**config.mk**
```make
export PLATFORM = ihp-sg13g2
export DESIGN_NAME = sqrt_arbiter
export DESIGN_NICKNAME = d
export VERILOG_FILES = /design/src/rtl/sqrt_arb_pkg.sv /design/src/rtl/sqrt_arbiter_rr_pick.sv /design/src/rtl/sqrt_arbiter.sv
export SDC_FILE = /design/constraint.sdc
export NUM_CORES = 1
export LEC_CHECK = 0
export ABC_AREA = 1
export BUFFER_PORTS_ARGS = -buffer_cell sg13g2_buf_2
export CAP_MARGIN = 40
export CORE_MARGIN = 20
export CORE_UTILIZATION = 40
export CTS_BUF_LIST = sg13g2_buf_8
export DETAILED_ROUTE_END_ITERATION = 7
export PLACE_DENSITY = 0.66
export SKIP_CTS_REPAIR_TIMING = 1
export SKIP_LAST_GASP = 1
export SLEW_MARGIN = 20
export SYNTH_ARGS = -nofsm -noshare
export SYNTH_HDL_FRONTEND = slang
export SYNTH_HIERARCHICAL = 1
export SYNTH_SLANG_ARGS = --single-unit
```
**constraint.sdc**
```tcl
create_clock -name clk -period 2.5 [get_ports clk]
set_input_delay 0.125 -clock clk [delete_from_list [all_inputs] [get_ports clk]]
set_output_delay 0.125 -clock clk [all_outputs]
set_load 0.03 [all_outputs]
```
**src/rtl/sqrt_arb_pkg.sv**
```systemverilog
// rtl/sqrt_arb_pkg.sv - shared constants and FSM state type for the SquareRoot arbiter
package sqrt_arb_pkg;
    localparam int DATA_W      = 18;
    localparam int DEF_TIMEOUT = 31;

    typedef enum logic [2:0] {
        IDLE,
        ISSUE,
        SKIP,
        WAIT,
        RESP
    } state_t;
endpackage

```
**src/rtl/sqrt_arbiter_rr_pick.sv**
```systemverilog
// rtl/sqrt_arbiter_rr_pick.sv - combinational round-robin winner select starting at ptr
module rr_pick #(
    parameter int NUM_REQ = 4,
    parameter int IDX_W   = 2
) (
    input  logic [NUM_REQ-1:0] req,
    input  logic [IDX_W-1:0]   ptr,
    output logic [NUM_REQ-1:0] grant,
    output logic [IDX_W-1:0]   idx,
    output logic               valid
);
    logic [IDX_W:0] cand;

    always_comb begin
        grant = '0;
        idx   = '0;
        valid = 1'b0;
        cand  = '0;
        // Scan farthest-first so the request nearest to ptr overwrites the others.
        for (int k = NUM_REQ - 1; k >= 0; k--) begin
            cand = {1'b0, ptr} + (IDX_W+1)'(k);
            if (cand >= (IDX_W+1)'(NUM_REQ)) begin
                cand = cand - (IDX_W+1)'(NUM_REQ);
            end
            if (req[cand[IDX_W-1:0]]) begin
                idx   = cand[IDX_W-1:0];
                valid = 1'b1;
            end
        end
        if (valid) begin
            grant[idx] = 1'b1;
        end
    end
endmodule

```
**src/rtl/sqrt_arbiter.sv**
```systemverilog
// rtl/sqrt_arbiter.sv - round-robin sharing of one SquareRoot unit among NUM_REQ requesters
module sqrt_arbiter
    import sqrt_arb_pkg::*;
#(
    parameter int NUM_REQ = 4,
    parameter int TIMEOUT = DEF_TIMEOUT
) (
    input  logic                      clk,
    input  logic                      rst_n,
    input  logic [NUM_REQ-1:0]        req,
    input  logic [NUM_REQ*DATA_W-1:0] req_data,
    output logic [NUM_REQ-1:0]        ack,
    output logic [NUM_REQ-1:0]        resp_valid,
    output logic [DATA_W-1:0]         resp_data,
    output logic                      resp_err,
    output logic                      sq_cs,
    output logic                      sq_we,
    output logic [DATA_W-1:0]         sq_di,
    input  logic [DATA_W-1:0]         sq_do,
    input  logic                      sq_done
);
    localparam int IDX_W = $clog2(NUM_REQ);
    localparam int TMR_W = $clog2(TIMEOUT + 1);

    state_t             state;
    logic [1:0]         rst_sync;
    logic [IDX_W-1:0]   ptr;
    logic [IDX_W-1:0]   gidx;
    logic [TMR_W-1:0]   timer;

    logic [NUM_REQ-1:0] pick_grant;
    logic [IDX_W-1:0]   pick_idx;
    logic               pick_valid;
    logic [DATA_W-1:0]  pick_data;

    rr_pick #(
        .NUM_REQ (NUM_REQ),
        .IDX_W   (IDX_W)
    ) u_pick (
        .req   (req),
        .ptr   (ptr),
        .grant (pick_grant),
        .idx   (pick_idx),
        .valid (pick_valid)
    );

    assign pick_data = req_data[pick_idx*DATA_W +: DATA_W];

    always_ff @(posedge clk or negedge rst_n) begin
        if (!rst_n) begin
            state      <= IDLE;
            rst_sync   <= 2'b00;
            ptr        <= '0;
            gidx       <= '0;
            timer      <= '0;
            ack        <= '0;
            resp_valid <= '0;
            resp_data  <= '0;
            resp_err   <= 1'b0;
            sq_cs      <= 1'b0;
            sq_we      <= 1'b0;
            sq_di      <= '0;
        end else begin
            rst_sync   <= {rst_sync[0], 1'b1};
            ack        <= '0;
            resp_valid <= '0;
            resp_data  <= '0;
            resp_err   <= 1'b0;
            sq_cs      <= 1'b0;
            sq_we      <= 1'b0;
            sq_di      <= '0;
            // The FSM stays parked until the released reset has crossed both sync flops.
            if (rst_sync[1]) begin
                case (state)
                    IDLE: begin
                        if (pick_valid) begin
                            gidx  <= pick_idx;
                            ack   <= pick_grant;
                            sq_cs <= 1'b1;
                            sq_we <= 1'b1;
                            sq_di <= pick_data;
                            state <= ISSUE;
                        end
                    end
                    ISSUE: state <= SKIP;
                    SKIP: begin
                        timer <= '0;
                        state <= WAIT;
                    end
                    WAIT: begin
                        if (sq_done) begin
                            resp_valid <= NUM_REQ'(1) << gidx;
                            resp_data  <= sq_do;
                            state      <= RESP;
                        end else if (timer == TMR_W'(TIMEOUT)) begin
                            resp_valid <= NUM_REQ'(1) << gidx;
                            resp_err   <= 1'b1;
                            state      <= RESP;
                        end else begin
                            timer <= timer + 1'b1;
                        end
                    end
                    RESP: begin
                        ptr   <= (gidx == IDX_W'(NUM_REQ - 1)) ? '0 : gidx + 1'b1;
                        state <= IDLE;
                    end
                    default: state <= IDLE;
                endcase
            end
        end
    end
endmodule

```
==> run summary, run 1 <==
The run finished, with violations left. The checks that failed: fanout limit. In this run the deepest clock path goes through 2 buffers. The count of inserted tapcells is 0. The peak clock frequency supported by timing is 0.544 GHz. The global-route wire length before repair came out at 19.3 mm. In the routed layout, each cell is associated on average with a via count of 5.31. The max-fanout violation count is 1. The biggest fanout along the worst timing path is 8. The clock tree synthesis step divided the H-tree into 4 levels. The final core utilization is 54.7%. The reported max-cap violation count is 0. The setup path with the least slack is of type flop to flop. In this run the count of I/O pins placed on the die edge is 144. The standard cell core area is 0.0132 mm^2. The count of nets left with antenna violations once routing finished came out at 0.

The net switching power is 1.20 mW. The startpoint type of the worst setup path is a flop. The overall track demand over capacity in global routing is 7.23%. The total wirelength of the detailed-routed design came out at 12.9 mm.

The post-detailed-route DRC marker count came out at 0. The die covers 0.0246 mm^2. The HPWL after detailed placement is 10.8 mm. The total clock buffers created by CTS is 17. The number of sinks handled by clock tree synthesis is 60. The width of the die is 157 um. Setup repair after global routing left no endpoint under its margin.

The clock network is responsible for 20.4% of the overall power. The number of port buffers came out at 143. The worst hold path belongs to the class input pin to flop. The static power due to leakage is 411 nW. The ratio of total power to cell area came out at 513 mW/mm^2. During synthesis, Yosys emitted a total of 4 warnings.

The post-synthesis instance area came out at 0.00546 mm^2. The pin slew with the least headroom to its limit is 0.256 ns. The post-synthesis average cell area is 15.4 um^2.

The number of max-slew violations in the final report came out at 0. Across all layers, the routed design uses 2825 vias. The synthesized netlist net count is 452. The combined area of the multi-input logic cells is 0.00206 mm^2. The initial core utilization is 41.3%. The row count is 30. Registers take 0.00294 mm^2. The number of detailed-route iterations in the first pass came out at 4. The clock-pin slew of the registers on the worst-case setup and hold paths is 0.03 ns.

The synthesized instance count is 355. The time the worst path needs with I/O delays and setup is 1.84 ns. The worst IR drop on VDD came out at 6020 uV. The part of the total power dissipated in combinational logic is 35.6%. The largest net degree at the start of global routing came out at 17. For the final database, setup skew stands at 0.00417 ns. The TritonCTS clock tree is done. The tree is rooted in a sg13g2_buf_8. The number of hold-slack violations in the final timing report is 0. The most frequently used flop master after synthesis is sg13g2_dfrbpq_1. The post-detailed-route wirelength per cell is 24.2 um. STA classifies the critical path endpoint as a flop.

The net switching fraction of the power came out at 32.2%. The antenna diode count is 0. The total of fill cells in the finished design is 786. The clock latency at the later pin of the worst-skew pair is 0.22 ns. The ratio of final minimum period to clock period is 73.5%. The post-synthesis cell type count is 25. The via count of the first global-routing pass is 2949. The first routing iteration left 89 violations. The internal portion of total power is 2.51 mW. The register bit total from synthesis is 60. The sum of negative setup slack is 0 ns.

The worst max-slew margin expressed relative to the limit is 89.8%. Setup violations remaining at the end of the flow were counted as 0. The residual overflow from global routing is 0. The die height is 157 um. Compared with the post-synthesis result, the final layout area differs by 32.4%.

Data arrives at the worst endpoint at 1.93 ns. The share of total power dissipated in sequential elements is 44.0%. The share of the Yosys chip area taken by registers is 53.8%. The layout net count is 627. The required time of the critical path is 2.60 ns. The initial antenna violation count is 0.

At the end of routability-driven placement, the weighted congestion stood at 0.623. The fraction of final layout cells sized beyond drive strength 1 came out at 35.2%.
==> cells in the mapped netlist, types with 10 or more instances <==
| cell | n | area share, % |
|---|---|---|
| sg13g2_buf_1 | 13 | 1.7 |
| sg13g2_dfrbpq_1 | 60 | 54 |
| sg13g2_a21oi_1 | 49 | 8.1 |
| sg13g2_nand2_2 | 13 | 2.6 |
| sg13g2_nor2_1 | 15 | 2.0 |
| sg13g2_inv_1 | 47 | 4.7 |
| sg13g2_nand2b_1 | 13 | 2.2 |
| sg13g2_nor2b_1 | 23 | 3.8 |
| sg13g2_nand3_1 | 20 | 3.3 |
| sg13g2_o21ai_1 | 34 | 5.6 |
| sg13g2_nand2_1 | 33 | 4.4 |
| sg13g2_nor3_1 | 10 | 1.7 |
==> layout make-up <==
cell class              instances  share of cell area [%]
tie cells                       1                   0.100
clock buffers                  17                    5.55
inverters                      49                    3.89
flip-flops and latches         60                    40.7
repair buffers                174                    21.1
multi-input cells             227                    28.4
clock inverters                 4                   0.301
==> routing by layer <==
layer | GRT usage, % | up-vias | routed length [um]
Metal2 | 16.6 | 1244 | 6270
Metal4 | 0 | 0 | 159
Metal1 | - | 1538 | -
Metal3 | 12.7 | 43 | 6450
Metal5 | 0 | - | 0
==> power groups by stage <==
stage | clock (mW) | sequential (mW) | combinational [mW]
3_5_place_dp | 0 | 1.64 | 1.31
6_report | 0.759 | 1.63 | 1.32
5_1_grt | 0.817 | 1.65 | 1.46
2_1_floorplan | 0 | 1.75 | 0.835
4_1_cts | 0.777 | 1.63 | 1.31
3_3_place_gp | 0 | 1.64 | 1.28
==> through the flow <==
step	hold WS (ns)	total power, mW	std cells	area (um^2)	setup WS, ns
3_5_place_dp	0.186	2.95	511	6810	0.689
3_3_place_gp	0.185	2.92	511	6810	0.767
2_1_floorplan	0.184	2.59	355	5460	1.15
6_report	0.0514	3.71	532	7230	0.663
4_1_cts	0.0384	3.72	532	7230	0.682
5_1_grt	0.0282	3.93	532	7230	0.458
==> worst paths after layout <==
kind                                  start     endpoint  slack (ns)  cells after the start
worst min register to register  rst_sync[0]  rst_sync[1]        0.20                      0
worst max-delay path                 ptr[0]    sq_di[14]        0.66                     13
worst max register to register       ptr[0]    sq_di[14]        0.66                     13
max in group asynchronous             rst_n     sq_di[7]        1.68                      4
min in group asynchronous             rst_n     timer[1]        0.11                      1
worst min-delay path                sq_done     resp_err        0.05                      2
==> state kept, by name, summed over array words and instances, names as in the netlist <==
name / count
timer: 5
state: 3
resp_data: 18
sq_di: 18
sq_we: 1
resp_err: 1
ptr: 2
rst_sync: 2
gidx: 2
ack: 4
resp_valid: 4
==> cells in the final DEF, fill, tap and decap left out <==
master           netlist  routed
sg13g2_buf_8           0      17
sg13g2_xnor2_1         2       2
sg13g2_nand2_2        13      13
sg13g2_nand3_1        20      20
sg13g2_xor2_1          1       1
sg13g2_nor2b_1        23      23
sg13g2_nand2b_1       13      13
sg13g2_a21oi_2         1       1
sg13g2_inv_8           1       1
sg13g2_nor2b_2         1       1
sg13g2_tiehi           1       1
sg13g2_and3_1          1       1
sg13g2_nor3_1         10      10
sg13g2_dfrbpq_1       60      60
sg13g2_nor2_1         15      15
sg13g2_buf_1          13      31
sg13g2_buf_2           4     143
sg13g2_inv_1          47      51
sg13g2_nor4_1          1       1
sg13g2_nor2_2          8       8
sg13g2_nor3_2          2       2
sg13g2_o21ai_1        34      34
sg13g2_nand2_1        33      33
sg13g2_inv_2           1       1
sg13g2_a21oi_1        49      49
==> worst max-delay path: stages, from the launching register on <==
cell             delay [ns]
sg13g2_dfrbpq_1        0.18
sg13g2_buf_1           0.23
sg13g2_xor2_1          0.19
sg13g2_nand2_2         0.08
sg13g2_nand2_2         0.04
sg13g2_nand2_2         0.05
sg13g2_nand3_1         0.08
sg13g2_nand2_2         0.14
sg13g2_inv_1           0.14
sg13g2_buf_1           0.17
sg13g2_buf_1           0.18
sg13g2_a21oi_1         0.10
sg13g2_o21ai_1         0.06
sg13g2_a21oi_1         0.07
==> logic make-up after synthesis <==
family / Yosys count / synth area share, %
compound gates: 84 / 14.1
xor+xnor: 3 / 0.798
buf+inv: 67 / 8.37
flops: 60 / 53.8
other cells: 1 / 0.133
simple gates: 140 / 22.8
No activity file was read; power rests on OpenSTA's default activity.
==> run 2, diff against run 1 <==
ABC_AREA = 0   (was 1)
PLACE_DENSITY = 0.67   (was 0.66)
clock period = 1.7 ns   (was 2.5 ns; I/O delays follow)
==> run 2 against run 1 <==
Net effect:
- the flow still finishes with violations (fanout limit)
- maximum frequency rose by 26%
- die area fell by 5.5%
- non-clock buffer count rose by 6
- cell area fell by 3.1%
- first-iteration DRC count rose by 57%
- critical path depth fell by 7
- wire length fell by 11%
- critical path type unchanged
- largest cell class unchanged
- highest routed layer unchanged
==> run summary, run 2 <==
The antenna diode count came out at 0 (unchanged). The largest registers in the layout are resp_data x18, sq_di x18, timer x5. The register bit total from synthesis came out at 60 (unchanged).

The pin slew with the least headroom to its limit came out at 0.454 ns (+0.198 ns). The ratio of total power to cell area came out at 637 mW/mm^2 (+24%). The post-synthesis average cell area is 22.5 um^2 (+46%). The via count of the first global-routing pass is 2425 (-18%). The fraction of post-synthesis cell area in the top cell type by area came out at 58.1% (+4.3 points). The overall die area is 0.0232 mm^2 (-5.5%). The layout net count came out at 509 (-19%).

The worst setup skew after layout is 0.00391 ns (-0.000255 ns). The number of ports placed on the die boundary came to 144 (unchanged). The dominant combinational cell family by area after synthesis is simple AND/OR/NAND/NOR gates. The synthesized-area fraction occupied by and/or/nand/nor cells came out at 15.9% (-6.9 points). The setup slack on the worst flop-to-flop path is 0.25 ns (-0.42 ns). The post-detailed-route DRC marker count is 0 (unchanged).

The post-synthesis instance area is 0.00506 mm^2 (-7.4%). The post-detailed-route wirelength per cell was 27.6 um (+14%). In the post-synthesis netlist, the biggest area contributors are sg13g2_dfrbpq_1, sg13g2_mux4_1, sg13g2_and2_1, sg13g2_o21ai_1, sg13g2_a21oi_1. The number of hold-slack violations in the final timing report came to 0 (unchanged). The endpoint type of the worst setup path is a flop. The final number of setup-violating endpoints is 0 (unchanged). The width of the die is 152 um (-2.8%). The xor/xnor share of the synthesized area came to 0.287% (-0.51 points). The count of inserted tapcells came to 0 (unchanged). The ratio of final minimum period to clock period came out at 85.6% (+12 points). The peak clock frequency supported by timing came out at 0.687 GHz (+26%).

The overall track demand over capacity in global routing came out at 6.65% (-0.59 points). The final core utilization is 57.2% (+2.5 points). The part of the Yosys area used for sequential elements came out at 58.1% (+4.3 points). The largest net degree at the start of global routing came out at 17 (unchanged).

The number of detailed-route iterations in the first pass is 4 (unchanged). Among all cell types in the netlist, the one instantiated most often is sg13g2_dfrbpq_1. The post-synthesis cell type count is 30 (+20%). The row count is 29 (-3.3%). The starting DRC count in detailed routing came out at 140 (+57%). The multiplexer fraction of the synthesized cell area is 14.3% (+14 points). The post-route cell area is 0.00701 mm^2 (-3.1%). The time the worst path needs with I/O delays and setup is 1.45 ns (-0.382 ns).

Compared with the post-synthesis result, the final layout area differs by 38.6%. The worst setup path is of the flop to flop kind. Among all stages on the critical path, the largest delay is contributed by sg13g2_a221oi_1. The data arrival time of the critical path came out at 1.56 ns (-0.37 ns). The initial antenna violation count came out at 0 (unchanged).

The final non-filler cell total came out at 414 (-22%). The final hold slack is 0.00970 ns (-0.0417 ns). The startpoint type of the worst setup path is a flop. The sum of negative setup slack came out at 0 ns (unchanged). The total clock buffers created by CTS came out at 17 (unchanged). In the layout the commonest cells are sg13g2_buf_2, sg13g2_dfrbpq_1, sg13g2_and2_1. Setup repair after global routing left no endpoint under its margin.

The HPWL after detailed placement is 9.34 mm (-14%). The standard cell core area came out at 0.0123 mm^2 (-7.3%). The total of fill cells in the finished design is 663 (-16%). The number of max-slew violations in the final report came out at 0 (unchanged). The run finished, with violations left. The total wirelength of the detailed-routed design came out at 11.4 mm (-11%). The required time of the critical path came out at 1.81 ns (-0.79 ns). The signal on the critical path passes through buf_1, o21ai_1, a221oi_1, buf_2, mux4_1, and2_1.

The residual overflow from global routing is 0 (unchanged). For this run, the leading register cell type out of synthesis is sg13g2_dfrbpq_1. The clock-pin slew of the registers on the worst-case setup and hold paths is 0.03 ns (about the same). The worst max-slew margin expressed relative to the limit came out at 81.9% (-7.9 points). The count of placed standard cells including taps came to 383 (-25%).

The number of warnings reported in the yosys synthesis log is 4 (unchanged). The initial core utilization came to 41.2% (about the same). The clock latency at the later pin of the worst-skew pair is 0.22 ns (about the same). In the synthesized netlist, the cells that appear most often are sg13g2_dfrbpq_1, sg13g2_and2_1, sg13g2_mux4_1. The number of port buffers is 143 (unchanged).

The fraction of final layout cells sized beyond drive strength 1 is 40.6% (+5.4 points). Leaving out fill and tap cells, the most frequent cell in the layout is sg13g2_buf_2. The biggest fanout along the worst timing path was 7 (-1). The via total after detailed routing was 2215 (-22%). The worst IR drop on VDD is 7580 uV (+26%).

The biggest area contributor in the post-synthesis netlist is sg13g2_dfrbpq_1. The synthesized netlist net count came out at 322 (-29%). The remaining number of nets flagged by the antenna check after routing is 0 (unchanged). The checks that failed: fanout limit. The synthesized instance count came out at 225 (-37%). The number of sinks handled by clock tree synthesis came out at 60 (unchanged). The maximum clock insertion buffer count is 2 (unchanged). The complex-gate fraction of the synthesized area is 6.39% (-7.7 points).

The routability congestion estimate from global placement is 0.629 (+1.0%). The standard cell area after detailed placement came out at 0.00642 mm^2 (-5.7%). The max-fanout violation count was 1 (unchanged). The class of the worst hold path is input pin to flop. The static power due to leakage is 377 nW (-8.5%). The largest stage delay on the critical path was 0.28 ns (+0.05 ns). The global-route wire length before repair came out at 16.7 mm (-14%). The TritonCTS clock tree is done. The reported max-cap violation count is 0 (unchanged). The level count of the clock H-tree came out at 4 (unchanged).

CTS placed an instance of sg13g2_buf_8 at the clock tree root. The mean number of vias per cell came to 5.35 (+0.75%). The die height was 152 um (-2.8%).
-- run 2: cell count changes after synthesis, sizes merged, moves of 16 or more --
cell,delta
a21oi,-41
and2,+40
nand2,-40
inv,-37
nor2b,-19
mux4,+18
o21ai,-18
nand3,-16
-- run 2: critical path: cells and delay by family, from the launching register on --
| family | cells | cell delay [ns] |
|---|---|---|
| flops | 1 | 0.24 |
| compound gates | 2 | 0.37 |
| buf+inv | 2 | 0.40 |
| simple gates | 1 | 0.08 |
| mux | 1 | 0.26 |
-- run 2: power breakdown --
group	internal, mW	switching (mW)	total, mW
clock network	0.731	0.388	1.12
logic	0.610	0.470	1.08
registers	2.17	0.0964	2.26
total	3.51	0.955	4.46
-- run 2: layer usage --
layer   GRT usage, %  share of wire, %  wire length [um]
Metal2          15.9                52              6000
Metal3          11.2                47              5400
Metal4             0              0.43                49
Metal5             0                 0                 0
-- run 2: area by class of cell --
class | count | area (um^2) | area share, %
sequential | 60 | 2940 | 41.9
clock inverter | 4 | 21.8 | 0.311
multi-input combinational | 140 | 1870 | 26.6
tie | 1 | 7.26 | 0.104
clock buffer | 17 | 401 | 5.72
timing repair buffer | 180 | 1710 | 24.3
inverter | 12 | 65.3 | 0.932
-- run 2: logic make-up after synthesis --
family                    count (synthesis)
and+or+nand+nor                          87
DFF                                      60
AOI/OAI and AO/OA                        32
buffers and inverters                    24
muxes                                    20
xor gates and xnor gates                  1
other                                     1
-- run 2: path summary, 6_finish.rpt --
check / start / to / cells after the start
worst max-delay path: ptr[1] / sq_di[3] / 6
worst min register to register: rst_sync[0] / rst_sync[1] / 0
worst max register to register: ptr[1] / sq_di[3] / 6
max in group asynchronous: rst_n / resp_data[1] / 3
worst min-delay path: sq_do[15] / resp_data[15] / 2
min in group asynchronous: rst_n / resp_data[11] / 1
-- run 2: metrics by stage --
step                      total power [mW]  worst slack (ns)
after global routing                  4.63             0.108
after global placement                3.33             0.255
final                                 4.46             0.245
after detailed placement              3.35             0.219
after floorplan                       3.09             0.356
after CTS                             4.48             0.216
==> run 3, diff against run 2 <==
PLACE_DENSITY = 0.7   (was 0.67)
==> run 3 against run 2 <==
Net effect:
- the run still ends with fanout limit unresolved
- total power decreased by 0.16%
- clock-buffer cell count unchanged
- wire length increased by 1.6%
- clock power about the same
- largest power group unchanged
==> run summary, run 3 (synthesized netlist as in run 2, its figures left out) <==
The global-route wire length before repair came to 16.7 mm (unchanged). The sequential cell area came to 0.00294 mm^2 (unchanged). The number of max-slew violations in the final report came to 0 (unchanged). The Metal4 layer usage reported by global route is 0% (unchanged).

In the final layout, the registers with the most flip-flops are resp_data x18, sq_di x18, timer x5. The end point of the most critical hold path is resp_data[13]. The number of ports placed on the die boundary came to 144 (unchanged). The startpoint identified for the worst hold timing path is sq_do[13]. In this run the worst hold path is classified as input pin to flop. The worst IR drop on VDD is 4500 uV (-41%). The initial core utilization is 41.2% (unchanged).

The total clock buffers created by CTS is 17 (unchanged). The peak clock frequency supported by timing came out at 0.703 GHz (+2.3%). The most common cell after layout, fill and taps aside is sg13g2_buf_2. The biggest fanout along the worst timing path is 7 (unchanged). The fraction of final layout cells sized beyond drive strength 1 is 40.7% (+0.14 points). The width of the die came out at 152 um (unchanged). The worst max-slew margin expressed relative to the limit came out at 88.3% (+6.4 points). The layout overhead on the synthesized area is 38.8%. The initial antenna violation count is 0 (unchanged). The HPWL after detailed placement came out at 9.26 mm (-0.80%). The fraction of Metal2 tracks used by global routing was 17.2% (+1.4 points). The Metal3 track demand over resource in global routing came out at 10.5% (-0.73 points).

The level count of the clock H-tree is 4 (unchanged). The post-detailed-route wirelength per cell came to 28.0 um (+1.3%). The number of cells on the worst reg-to-reg path came out at 8 (+2).

The combined area of the multi-input logic cells came to 0.00187 mm^2 (unchanged). The master cell of the clock root buffer is sg13g2_buf_8. The mean number of vias per cell came out at 5.44 (+1.6%).

The number of cells on the worst hold path was 2 (unchanged). The number of sinks handled by clock tree synthesis is 60 (unchanged). The maximum clock insertion buffer count is 2 (unchanged). The max-fanout violation count came out at 1 (unchanged). The final reports fail on fanout limit. The ratio of total power to cell area was 635 mW/mm^2 (-0.34%).

The data arrival time of the critical path came out at 1.53 ns (-0.03 ns). The critical path is of the flop to flop type. The count of inserted tapcells is 0 (unchanged).

The total of fill cells in the finished design came out at 641 (-3.3%). The antenna diode count is 0 (unchanged). The run finished, with violations left. The via total after detailed routing is 2256 (+1.9%).

The required time of the critical path came to 1.81 ns (about the same). The static power due to leakage came out at 380 nW (+1.0%). The starting DRC count in detailed routing was 105 (-25%). The overall track demand over capacity in global routing came to 6.74% (+0.089 points).

The final hold slack is 0.0107 ns (+0.00101 ns). The number of hold-slack violations in the final timing report is 0 (unchanged). The largest net degree at the start of global routing came out at 17 (unchanged).

The clock latency at the later pin of the worst-skew pair was 0.22 ns (about the same). The endpoint of the worst-slack reg-to-reg timing path is sq_di[14]. The ratio of final minimum period to clock period is 83.7% (-1.9 points). The final number of setup-violating endpoints is 0 (unchanged). The most crowded layer after global routing is Metal2.

The routability congestion estimate from global placement came out at 0.616 (-2.0%). The layout net count is 510 (+0.20%). The setup slack on the worst flop-to-flop path came out at 0.28 ns (+0.03 ns). TritonCTS built the clock tree. The pin slew with the least headroom to its limit is 0.294 ns (-0.160 ns). The number of port buffers is 143 (unchanged). The overall die area is 0.0232 mm^2 (unchanged). The worst reg2reg path startpoint is ptr[1]. The residual overflow from global routing came out at 0 (unchanged).

The sum of negative setup slack came out at 0 ns (unchanged). The remaining number of nets flagged by the antenna check after routing was 0 (unchanged). The time the worst path needs with I/O delays and setup came to 1.42 ns (-0.0324 ns).

Setup repair after global routing left no endpoint under its margin. The number of detailed-route iterations in the first pass is 4 (unchanged). The die height came out at 152 um (unchanged). The standard cell core area was 0.0123 mm^2 (unchanged).

The post-detailed-route DRC marker count is 0 (unchanged). STA classifies the critical path startpoint as a flop. The total wirelength of the detailed-routed design is 11.6 mm (+1.6%).

The clock-pin slew of the registers on the worst-case setup and hold paths came out at 0.03 ns (about the same). The via count of the first global-routing pass is 2303 (-5.0%). The row count is 29 (unchanged). The reported max-cap violation count was 0 (unchanged).

The worst setup skew after layout came out at 0.00515 ns (+0.00124 ns). The endpoint type of the worst setup path is a flop. The top cell types in the final layout, fill and taps aside, are sg13g2_buf_2, sg13g2_dfrbpq_1, sg13g2_and2_1.
run 3: how the worst max path moves through the flow:
stage / startpoint / endpoint
3_3_place_gp: ptr[1] / sq_di[15]
3_5_place_dp: ptr[1] / sq_di[14]
2_1_floorplan: ptr[1] / sq_di[10]
6_report: ptr[1] / sq_di[14]
4_1_cts: ptr[1] / sq_di[14]
5_1_grt: ptr[1] / sq_di[15]
run 3: critical path, cell delays in order (launching register included):
cell and delay (ns):
sg13g2_dfrbpq_1 0.24, sg13g2_buf_1 0.16, sg13g2_nor2_2 0.06, sg13g2_nand2b_1 0.09
sg13g2_a221oi_1 0.12, sg13g2_buf_2 0.16, sg13g2_buf_1 0.21, sg13g2_mux4_1 0.18
sg13g2_and2_1 0.08
run 3: area by class of cell:
class | count | share of cell area (%)
repair buffers | 181 | 24.5
inverters | 12 | 0.930
clock inverters | 4 | 0.310
multi-input cells | 140 | 26.6
flip-flops and latches | 60 | 41.9
clock buffers | 17 | 5.71
tie cells | 1 | 0.103
run 3: per-stage QoR:
stage | cell area [um^2] | std cells | worst slack [ns] | util [%] | total power, mW
final | 7020 | 415 | 0.278 | 57.3 | 4.46
after global routing | 7020 | 415 | 0.146 | 57.3 | 4.64
after CTS | 6820 | 403 | 0.276 | 55.7 | 4.47
after detailed placement | 6400 | 382 | 0.273 | 52.2 | 3.34
after global placement | 6400 | 382 | 0.326 | 52.2 | 3.31
after floorplan | 5060 | 225 | 0.356 | - | 3.09
run 3: layer usage:
metal   wire length [um]  vias up
Metal1                 -     1236
Metal2              6330      975
Metal3              5080       42
Metal4               195        3
Metal5                13        -
run 3: report_power, final:
group | switching, mW | internal [mW]
clock network | 0.388 | 0.731
logic | 0.472 | 0.600
registers | 0.0980 | 2.17
total | 0.958 | 3.50
